### src/rtl/decode_issue_if.sv
// Fetch-side, write-back and issue-side signals of decode_issue grouped as one bundle.
// slave is the decode/issue block; master is whatever drives fetch, write-back and execute.
interface decode_issue_if #(
    parameter int XLEN = 32
);
    logic            in_valid;
    logic            in_ready;
    logic [XLEN-1:0] in_pc;
    logic [31:0]     in_instr;
    logic            flush;
    logic            wb_we;
    logic [4:0]      wb_addr;
    logic [XLEN-1:0] wb_data;
    logic            out_valid;
    logic            out_ready;
    logic [XLEN-1:0] out_pc;
    logic [31:0]     out_instr;
    logic [XLEN-1:0] out_rs1_data;
    logic [XLEN-1:0] out_rs2_data;
    logic [4:0]      out_rd;
    logic            out_rd_we;
    logic            out_is_load;
    logic [31:0]     stall_cnt;

    modport master (
        output in_valid, in_pc, in_instr, flush, wb_we, wb_addr, wb_data, out_ready,
        input  in_ready, out_valid, out_pc, out_instr, out_rs1_data, out_rs2_data,
               out_rd, out_rd_we, out_is_load, stall_cnt
    );

    modport slave (
        input  in_valid, in_pc, in_instr, flush, wb_we, wb_addr, wb_data, out_ready,
        output in_ready, out_valid, out_pc, out_instr, out_rs1_data, out_rs2_data,
               out_rd, out_rd_we, out_is_load, stall_cnt
    );
endinterface

### src/rtl/decode_issue.sv
// RV32I decode/issue stage: small instruction FIFO, load-latency scoreboard,
// register file with write-through read, and a single issue register.
module decode_issue #(
    parameter int XLEN     = 32,
    parameter int LOAD_LAT = 2,
    parameter int IQ_DEPTH = 2
) (
    input logic           clk,
    input logic           reset,
    decode_issue_if.slave bus
);
    localparam int AW = $clog2(IQ_DEPTH);
    localparam int CW = $clog2(LOAD_LAT + 1);

    localparam logic [6:0] OP_LUI    = 7'b0110111;
    localparam logic [6:0] OP_AUIPC  = 7'b0010111;
    localparam logic [6:0] OP_JAL    = 7'b1101111;
    localparam logic [6:0] OP_JALR   = 7'b1100111;
    localparam logic [6:0] OP_BRANCH = 7'b1100011;
    localparam logic [6:0] OP_LOAD   = 7'b0000011;
    localparam logic [6:0] OP_STORE  = 7'b0100011;
    localparam logic [6:0] OP_IMM    = 7'b0010011;
    localparam logic [6:0] OP_REG    = 7'b0110011;

    typedef struct packed {
        logic [XLEN-1:0] pc;
        logic [31:0]     instr;
    } iq_entry_t;

    iq_entry_t               iq [IQ_DEPTH];
    logic [AW-1:0]           wr_ptr, rd_ptr;
    logic [AW:0]             count;
    logic [31:0][CW-1:0]     sb;
    logic [XLEN-1:0]         rf [32];
    logic [31:0]             stall_q;

    logic                    full, empty, enq, issue, hazard;
    iq_entry_t               head;
    logic [6:0]              opcode;
    logic [4:0]              rs1, rs2, rd;
    logic                    use_rs1, use_rs2, writes_rd, is_load;
    logic [XLEN-1:0]         rs1_data, rs2_data;

    assign full  = (count == (AW+1)'(IQ_DEPTH));
    assign empty = (count == '0);
    assign bus.in_ready  = ~full;
    assign bus.stall_cnt = stall_q;

    assign head   = iq[rd_ptr];
    assign opcode = head.instr[6:0];
    assign rs1    = head.instr[19:15];
    assign rs2    = head.instr[24:20];
    assign rd     = head.instr[11:7];

    always_comb begin
        use_rs1   = !(opcode == OP_LUI || opcode == OP_AUIPC || opcode == OP_JAL);
        use_rs2   = (opcode == OP_REG || opcode == OP_STORE || opcode == OP_BRANCH);
        writes_rd = (opcode == OP_REG || opcode == OP_IMM || opcode == OP_LOAD ||
                     opcode == OP_JAL || opcode == OP_JALR || opcode == OP_LUI ||
                     opcode == OP_AUIPC);
        is_load   = (opcode == OP_LOAD);
    end

    // sb[0] is never loaded, so x0 can never raise a hazard.
    assign hazard = (use_rs1 && sb[rs1] != '0) || (use_rs2 && sb[rs2] != '0);
    assign issue  = !empty && !hazard && (!bus.out_valid || bus.out_ready) && !bus.flush;
    assign enq    = bus.in_valid && !full && !bus.flush;

    // Write-through so an operand written back this cycle is captured at issue.
    always_comb begin
        rs1_data = rf[rs1];
        rs2_data = rf[rs2];
        if (bus.wb_we && bus.wb_addr == rs1) rs1_data = bus.wb_data;
        if (bus.wb_we && bus.wb_addr == rs2) rs2_data = bus.wb_data;
        if (rs1 == '0) rs1_data = '0;
        if (rs2 == '0) rs2_data = '0;
    end

    always_ff @(posedge clk) begin
        if (enq) iq[wr_ptr] <= '{pc: bus.in_pc, instr: bus.in_instr};
    end

    always_ff @(posedge clk or posedge reset) begin
        if (reset) begin
            wr_ptr <= '0;
            rd_ptr <= '0;
            count  <= '0;
        end else if (bus.flush) begin
            wr_ptr <= '0;
            rd_ptr <= '0;
            count  <= '0;
        end else begin
            if (enq)   wr_ptr <= wr_ptr + 1'b1;
            if (issue) rd_ptr <= rd_ptr + 1'b1;
            count <= count + (AW+1)'(enq) - (AW+1)'(issue);
        end
    end

    // Counters tick down every cycle; a load issue re-arms its rd over the decrement.
    always_ff @(posedge clk or posedge reset) begin
        if (reset) begin
            sb <= '0;
        end else if (bus.flush) begin
            sb <= '0;
        end else begin
            for (int i = 1; i < 32; i++) begin
                if (issue && is_load && rd == 5'(i)) sb[i] <= CW'(LOAD_LAT);
                else if (sb[i] != '0)                sb[i] <= sb[i] - 1'b1;
            end
        end
    end

    always_ff @(posedge clk) begin
        if (bus.wb_we && bus.wb_addr != '0) rf[bus.wb_addr] <= bus.wb_data;
    end

    always_ff @(posedge clk or posedge reset) begin
        if (reset) begin
            bus.out_valid    <= 1'b0;
            bus.out_pc       <= '0;
            bus.out_instr    <= '0;
            bus.out_rs1_data <= '0;
            bus.out_rs2_data <= '0;
            bus.out_rd       <= '0;
            bus.out_rd_we    <= 1'b0;
            bus.out_is_load  <= 1'b0;
        end else if (bus.flush) begin
            bus.out_valid <= 1'b0;
        end else if (issue) begin
            bus.out_valid    <= 1'b1;
            bus.out_pc       <= head.pc;
            bus.out_instr    <= head.instr;
            bus.out_rs1_data <= rs1_data;
            bus.out_rs2_data <= rs2_data;
            bus.out_rd       <= rd;
            bus.out_rd_we    <= writes_rd && rd != '0;
            bus.out_is_load  <= is_load;
        end else if (bus.out_ready) begin
            bus.out_valid <= 1'b0;
        end
    end

    // Only scoreboard blocking counts; plain execute back-pressure does not.
    always_ff @(posedge clk or posedge reset) begin
        if (reset)                               stall_q <= '0;
        else if (!empty && hazard && stall_q != '1) stall_q <= stall_q + 1'b1;
    end
endmodule

### src/flat_wrapper.sv
// flat-port wrapper written by rule: the top's interface ports become plain ports
module decode_issue_flat 
#(
    parameter int XLEN     = 32,
    parameter int LOAD_LAT = 2,
    parameter int IQ_DEPTH = 2
)
  (clk, reset, bus_in_valid, bus_in_pc, bus_in_instr, bus_flush, bus_wb_we, bus_wb_addr, bus_wb_data, bus_out_ready, bus_in_ready, bus_out_valid, bus_out_pc, bus_out_instr, bus_out_rs1_data, bus_out_rs2_data, bus_out_rd, bus_out_rd_we, bus_out_is_load, bus_stall_cnt);
  decode_issue_if #(.XLEN(XLEN)) bus_i ();
  input logic clk;
  input logic reset;
  input wire logic [$bits(bus_i.in_valid)-1:0] bus_in_valid;
  input wire logic [$bits(bus_i.in_pc)-1:0] bus_in_pc;
  input wire logic [$bits(bus_i.in_instr)-1:0] bus_in_instr;
  input wire logic [$bits(bus_i.flush)-1:0] bus_flush;
  input wire logic [$bits(bus_i.wb_we)-1:0] bus_wb_we;
  input wire logic [$bits(bus_i.wb_addr)-1:0] bus_wb_addr;
  input wire logic [$bits(bus_i.wb_data)-1:0] bus_wb_data;
  input wire logic [$bits(bus_i.out_ready)-1:0] bus_out_ready;
  output wire logic [$bits(bus_i.in_ready)-1:0] bus_in_ready;
  output wire logic [$bits(bus_i.out_valid)-1:0] bus_out_valid;
  output wire logic [$bits(bus_i.out_pc)-1:0] bus_out_pc;
  output wire logic [$bits(bus_i.out_instr)-1:0] bus_out_instr;
  output wire logic [$bits(bus_i.out_rs1_data)-1:0] bus_out_rs1_data;
  output wire logic [$bits(bus_i.out_rs2_data)-1:0] bus_out_rs2_data;
  output wire logic [$bits(bus_i.out_rd)-1:0] bus_out_rd;
  output wire logic [$bits(bus_i.out_rd_we)-1:0] bus_out_rd_we;
  output wire logic [$bits(bus_i.out_is_load)-1:0] bus_out_is_load;
  output wire logic [$bits(bus_i.stall_cnt)-1:0] bus_stall_cnt;
  assign bus_i.in_valid = bus_in_valid;
  assign bus_i.in_pc = bus_in_pc;
  assign bus_i.in_instr = bus_in_instr;
  assign bus_i.flush = bus_flush;
  assign bus_i.wb_we = bus_wb_we;
  assign bus_i.wb_addr = bus_wb_addr;
  assign bus_i.wb_data = bus_wb_data;
  assign bus_i.out_ready = bus_out_ready;
  assign bus_in_ready = bus_i.in_ready;
  assign bus_out_valid = bus_i.out_valid;
  assign bus_out_pc = bus_i.out_pc;
  assign bus_out_instr = bus_i.out_instr;
  assign bus_out_rs1_data = bus_i.out_rs1_data;
  assign bus_out_rs2_data = bus_i.out_rs2_data;
  assign bus_out_rd = bus_i.out_rd;
  assign bus_out_rd_we = bus_i.out_rd_we;
  assign bus_out_is_load = bus_i.out_is_load;
  assign bus_stall_cnt = bus_i.stall_cnt;
  decode_issue #(.XLEN(XLEN), .LOAD_LAT(LOAD_LAT), .IQ_DEPTH(IQ_DEPTH)) u_core (.clk(clk), .reset(reset), .bus(bus_i));
endmodule
### config.mk
export PLATFORM = ihp-sg13g2
export DESIGN_NAME = decode_issue_flat
export DESIGN_NICKNAME = d
export VERILOG_FILES = /design/src/rtl/decode_issue_if.sv /design/src/rtl/decode_issue.sv /design/src/flat_wrapper.sv
export SDC_FILE = /design/constraint.sdc
export NUM_CORES = 2
export LEC_CHECK = 0
export ABC_AREA = 1
export ABC_CLOCK_PERIOD_IN_PS = 7000
export BUFFER_PORTS_ARGS = -buffer_cell sg13g2_buf_2
export CAP_MARGIN = 15
export CELL_PAD_IN_SITES_DETAIL_PLACEMENT = 1
export CELL_PAD_IN_SITES_GLOBAL_PLACEMENT = 2
export CORE_UTILIZATION = 41
export DETAILED_ROUTE_END_ITERATION = 12
export GPL_ROUTABILITY_DRIVEN = 0
export PLACE_DENSITY = 0.9
export SLEW_MARGIN = 20
export SYNTH_ARGS = -nofsm -noshare
export SYNTH_HDL_FRONTEND = slang
export SYNTH_SLANG_ARGS = --single-unit
### constraint.sdc
create_clock -name clk -period 7 [get_ports clk]
set_input_delay 1.4 -clock clk [delete_from_list [all_inputs] [get_ports clk]]
set_output_delay 1.4 -clock clk [all_outputs]
set_load 0.01 [all_outputs]
Yosys cells after proc, flatten, opt, wreduce, memory -nomap -nowiden

Memories as Yosys holds them, arrays and structs flattened.
Cells that the tools add are included.

Memories kept: 2
Flip-flop bits (word level): 234
Memory bits (writable): 1,152

Memories:

| memory    | depth | width | rd ports | clocked after memory_dff | wr ports | line               | source |
|---|---|---|---|---|---|---|---|
| u_core.rf | 32    | 32    | 2        | 0                        | 1        | decode_issue.sv:34 | `logic [XLEN-1:0] rf [32];` |
| u_core.iq | 2     | 64    | 1        | 0                        | 1        | decode_issue.sv:30 | `iq_entry_t iq [IQ_DEPTH];` |

Reduce and logical (&&, ||, !) cells: 136
Equality and inequality tests: 44
Bitwise logic cells: 2
Add/subtract/negate cells: 36
Muxes and demuxes: 83
Order comparisons: 2

Operators by type and width:

| kind                                                | number |
|---|---|
| two-way mux 2 bit                                   | 65 |
| two-way mux 32 bit                                  | 4 |
| nonzero test 3 bit                                  | 32 |
| equality test 5 bit, second input constant          | 16 |
| nonzero test 2 bit                                  | 35 |
| two-way mux 62 bit                                  | 1 |
| subtractor 2 x 1 -> 2 bit, second input constant    | 31 |
| logical AND 1 bit                                   | 45 |
| equality test 5 x 4 -> 1 bit, second input constant | 8 |
| adder 32 x 1 -> 32 bit, second input constant       | 1 |
| != test 32 bit, second input constant               | 1 |
| equality test 7 x 6 -> 1 bit, second input constant | 3 |
| equality test 7 bit, second input constant          | 3 |
| binary-select mux 2 bit (select 5 bit)              | 2 |
| equality test 5 x 3 -> 1 bit, second input constant | 4 |
| equality test 7 x 5 -> 1 bit, second input constant | 2 |
| logical OR 1 bit                                    | 12 |
| < comparator 5 x 6 -> 1 bit, second input constant  | 2 |
| two-way mux 1 bit                                   | 11 |
| equality test 5 x 2 -> 1 bit, second input constant | 2 |
| equality test 5 bit                                 | 2 |
| logical NOT 5 bit                                   | 2 |
| nonzero test 5 bit                                  | 2 |
| equality test 7 x 2 -> 1 bit, second input constant | 1 |
| other kinds (9)                                     | 16 |

Longest topological paths before layout

An unclocked memory read counts as a cell.

Word-level depth: 15
Gate-level depth with buffers: 23

Worst setup path before layout

No wires, ideal clock.

Kind: input -> register
Start point: in bus_wb_addr[4]
End point: reg, netlist name u_core.bus.out_rs2_data[14]
Data arrival time: 2.486 ns
Library setup time: 0.123 ns
Setup slack: 4.391 ns
Path buffers: 4
Stages: 11
Path through: buf_1 inv_1 xnor2_1 nand3_1 nor2_1 buf_1 inv_1 buf_1 buf_1 o21ai_1 o21ai_1

Longest elaborated chain between the ends: 4

RTL lines:

| item                | line               | source |
|---|---|---|
| start, declared     | flat_wrapper.sv:17 | `input wire logic [$bits(bus_i.wb_addr)-1:0] bus_wb_addr;` |
| equality test 5 bit | decode_issue.sv:74 | `if (bus.wb_we && bus.wb_addr == rs2) rs2_data = bus.wb_data;` |
| logical AND 1 bit   | decode_issue.sv:74 |  |
| two-way mux 32 bit  | decode_issue.sv:74 |  |
| two-way mux 32 bit  | decode_issue.sv:76 | `if (rs2 == '0) rs2_data = '0;` |

Every way passes these cells.
A chain may end at the register's enable or synchronous reset.

Worst setup path in the final report

Start point: reg u_core.rd_ptr
End point: reg, netlist name u_core.bus.out_rs2_data[27]

Longest elaborated chain between the ends: 12
Elaborated cells between the ends (all ways): 32
Those cells by class: eq/ne (7); mux (6); reduce/logical (17); memory (2)

RTL lines:

| item                                                                            | line               | source |
|---|---|---|
| start, declared                                                                 | decode_issue.sv:31 | `logic [AW-1:0] wr_ptr, rd_ptr;` |
| start signal, assigned                                                          | decode_issue.sv:94 | `if (issue) rd_ptr <= rd_ptr + 1'b1;` |
| memory (2 x 64 bit) (*)                                                         | n/a                |  |
| branches (longest 11 deep; another with binary-select mux 2 bit (select 5 bit)) | n/a                |  |

Every way passes the cells marked *. The select of a mux whose other input is x is not followed.

==> flow_summary.json <==
{
  "outcome": "complete, but fails checks",
  "violated_checks": "max-fanout violations",
  "floorplan.rows": 147,
  "setup_repair_after_global_routing_missed_its_margin": "no",
  "worst-slew-pin-transition_ns": 0.8217,
  "clk_pin_slew_ns": 0.02,
  "drt_iter0_drc": 5892,
  "num_io_pins": 276,
  "ctsLongestPathBuffers": 4,
  "ys_types": 33,
  "ir_drop_mv": 7.682,
  "core_box_area_um2": 309400,
  "cts_sinks": 1349,
  "drive_gt1_frac": 0.05379,
  "die_w_um": 592.5,
  "yosys-top-cells-count": "1,591 x nand2_1, 1,544 x o21ai_1, 1,349 x dfrbpq_1, 786 x buf_1, 628 x nand3_1",
  "placement.io_buffers": 275,
  "die_h_um": 592.5,
  "seq_area_frac_synth": 0.5187,
  "grt_pass1_wl_mm": 582.9,
  "synthTopCellsByArea": "dfrbpq_1 52%, o21ai_1 11%, nand2_1 9.1%",
  "max_slew_headroom_at_the_worst_pin": 0.6723,
  "grt-ovfl-total": 0,
  "ys_dominant_reg_cell": "dfrbpq_1",
  "timing.final.hold_violations": 0,
  "layout.core_utilization": 0.4852,
  "hp-start": "u_core.iq[0][25]",
  "final_nets": 10510,
  "worst-r2r-setup-slack_ns": 2.57,
  "starting_density_of_the_core": 0.4119,
  "critPathCaptureType": "flip-flop",
  "synth.avg_cell_area_um2": 15.00,
  "vias_in_the_first_global_route": 69700,
  "largest_family_of_logic_cells_by_synthesized_area": "simple AND/OR/NAND/NOR gates",
  "postLayoutCellArea_um2": 150100,
  "maxCapViolCount": 0,
  "detail_route.drc_violations": 0,
  "setup-violations-final": 0,
  "post-cts-setup-buffers": 0,
  "post_synth_and_or_nand_nor_area_fraction": 0.2077,
  "grt_max_degree": 17,
  "finalHoldWorstSlack_ns": 0.2852,
  "tap-cell-count": 0,
  "hold-path-endpoint": "u_core.iq[0][25]",
  "max_fanout_violation_count": 1,
  "finalSetupTns_ns": 0,
  "drt-vias-per-instance": 6.768,
  "max_freq_ghz": 0.2256,
  "crit-reg2reg-capture": "u_core.bus.out_rs2_data[27]",
  "design.die.area_um2": 351100,
  "multiplexer_share_of_the_synthesized_area": 0.001709,
  "power-per-cell-area_nw_per_um2": 222.2,
  "synthCells": 8497,
  "crit_type": "flip-flop to flip-flop",
  "routed_len_inst_um": 39.27,
  "setup_ws_ns": 2.568,
  "final-max-slew-violation-count": 0,
  "timing.critical_path.required_ns": 7.31,
  "fin_skew_ns": 0.01961,
  "parity_gate_share_of_the_synthesized_area_counting_xor_and_xnor_cells": 0.002620,
  "total_of_flip_flops_plus_latches_after_synthesis": 1349,
  "grtUsageTotal": 0.1446,
  "synth_area_leader_cell": "dfrbpq_1",
  "detailed_route_wl_mm": 408.8,
  "h_tree_levels": 5,
  "netlist_area_um2": 127400,
  "dp_slack_ns": 2.661,
  "placed_area_um2": 139800,
  "nFillCells": 21530,
  "areaGrowthSynthToFinish_pct": 17.81,
  "cts_hold_buffers": 0,
  "layout_worst_path_cycle_share": 0.6332,
  "drt-pass1-iter-count": 5,
  "clock-root-buffer": "buf_16",
  "critical_path_startpoint_category": "flip-flop",
  "hold_path_depth": 2,
  "timing.hold.worst.class": "flip-flop to flip-flop",
  "tritoncts_clock_tree": "done",
  "post-dp-hpwl_mm": 316.9,
  "post_cts_resize_count": 0,
  "cts-buffers-inserted": 218,
  "yosysWarningCount": 2,
  "power.static_leakage_uw": 9.722,
  "count_of_antenna_diodes_in_the_layout": 0,
  "fin_crit_ns": 4.432,
  "path_max_fanout": 8,
  "ant_nets": 0,
  "reg2regPathDepth": 17,
  "regToRegStartpoint": "u_core.rd_ptr",
  "synth.top_cell.area_share": 0.5187,
  "clk-insertion-delay-late_ns": 0.44,
  "initial_antenna_violation_count": 0,
  "vias": 70460,
  "worst-endpoint-arrival_ns": 4.74,
  "yosys.cell_count.top_type": "nand2_1",
  "compound_gate_portion_of_the_synthesized_area": 0.2034
}
[worst max path at each step]
stage                        startpoint  cells after the start                          end
after floorplan                   reset                      1      u_core.bus.out_instr[0]
after global placement    u_core.rd_ptr                     17  u_core.bus.out_rs2_data[28]
after detailed placement  u_core.rd_ptr                     17  u_core.bus.out_rs2_data[28]
after CTS                 u_core.rd_ptr                     17  u_core.bus.out_rs2_data[26]
after global routing      u_core.rd_ptr                     17  u_core.bus.out_rs2_data[26]
final                     u_core.rd_ptr                     17  u_core.bus.out_rs2_data[27]
[stage by stage]
stage / cells / power (uW)
6_report: 10410 / 33350
5_1_grt: 10410 / 34770
4_1_cts: 10410 / 33050
3_5_place_dp: 10180 / 25810
3_3_place_gp: 10180 / 25490
2_1_floorplan: 9616 / 20330
[cell usage in the layout (no fill, tap or decap)]
cell / instances
o21ai_1: 1544
a21oi_1: 516
xor2_1: 5
and2_1: 6
nor2_1: 261
nor4_1: 16
a22oi_1: 392
nand4_1: 63
inv_2: 2
nand3_1: 628
nand3b_1: 18
mux2_1: 12
or4_1: 1
buf_1: 1131
nand2_2: 50
dfrbpq_1: 1349
a21o_1: 115
xnor2_1: 18
buf_2: 275
nor3_1: 35
a221oi_1: 104
buf_8: 1
inv_1: 353
nand2b_1: 536
buf_16: 227
or2_1: 4
or3_1: 2
and3_1: 9
nor2b_1: 21
nor3_2: 5
nand2_1: 1591
tiehi: 1120
[metal layers]
layer   vias up  routed length [um]  part of all wire  global-route usage
Metal2    34350              202300              0.49              0.3515
Metal4       90               29910             0.073             0.01316
Metal3     3260              175600              0.43              0.2254
Metal5        -                1075            0.0026           0.0005271
Metal1    32760                   -                 -                   -
[state kept, by name, indices dropped and copies added (netlist names), 2 cells and up]
| signal | flops |
|---|---|
| u_core.bus.out_pc | 32 |
| u_core.bus.out_rs1_data | 32 |
| u_core.count | 2 |
| u_core.sb | 62 |
| u_core.rf | 992 |
| u_core.bus.out_rd | 4 |
| u_core.bus.stall_cnt | 32 |
| u_core.bus.out_rs2_data | 32 |
| u_core.iq | 128 |
| u_core.bus.out_instr | 28 |
[critical path, stage by stage (launching register included)]
cell	delay (ns)
dfrbpq_1	0.23
buf_1	0.15
buf_1	0.20
inv_1	0.13
buf_1	0.18
a21oi_1	0.59
buf_1	0.51
nand4_1	0.21
nand3_1	0.11
nand2_1	0.11
nor2b_1	0.24
buf_1	0.20
inv_1	0.23
nor2_1	0.43
inv_2	0.21
buf_1	0.25
buf_1	0.19
o21ai_1	0.12
[power breakdown]
group	switching, uW	total, uW	internal [uW]
clock	2490	7230	4730
sequential	873	13700	12800
combinational	8880	12400	3570
[layout make-up]
| class | instances | area (um2) | area share |
|---|---|---|---|
| Timing Repair Buffer | 1406 | 10700 | 0.07130 |
| Tie cell | 1120 | 8129 | 0.05415 |
| Multi-Input combinational cell | 5952 | 52950 | 0.3527 |
| Clock buffer | 228 | 10320 | 0.06875 |
| Inverter | 355 | 1936 | 0.01290 |
| Sequential cell | 1349 | 66090 | 0.4402 |
[cells by family after synthesis]
family          Yosys count
mux                      12
buf+inv                1195
compound gates         2671
other cells               1
xor+xnor                 23
simple gates           3246
flops                  1349
(Power assumes the default switching activity.)
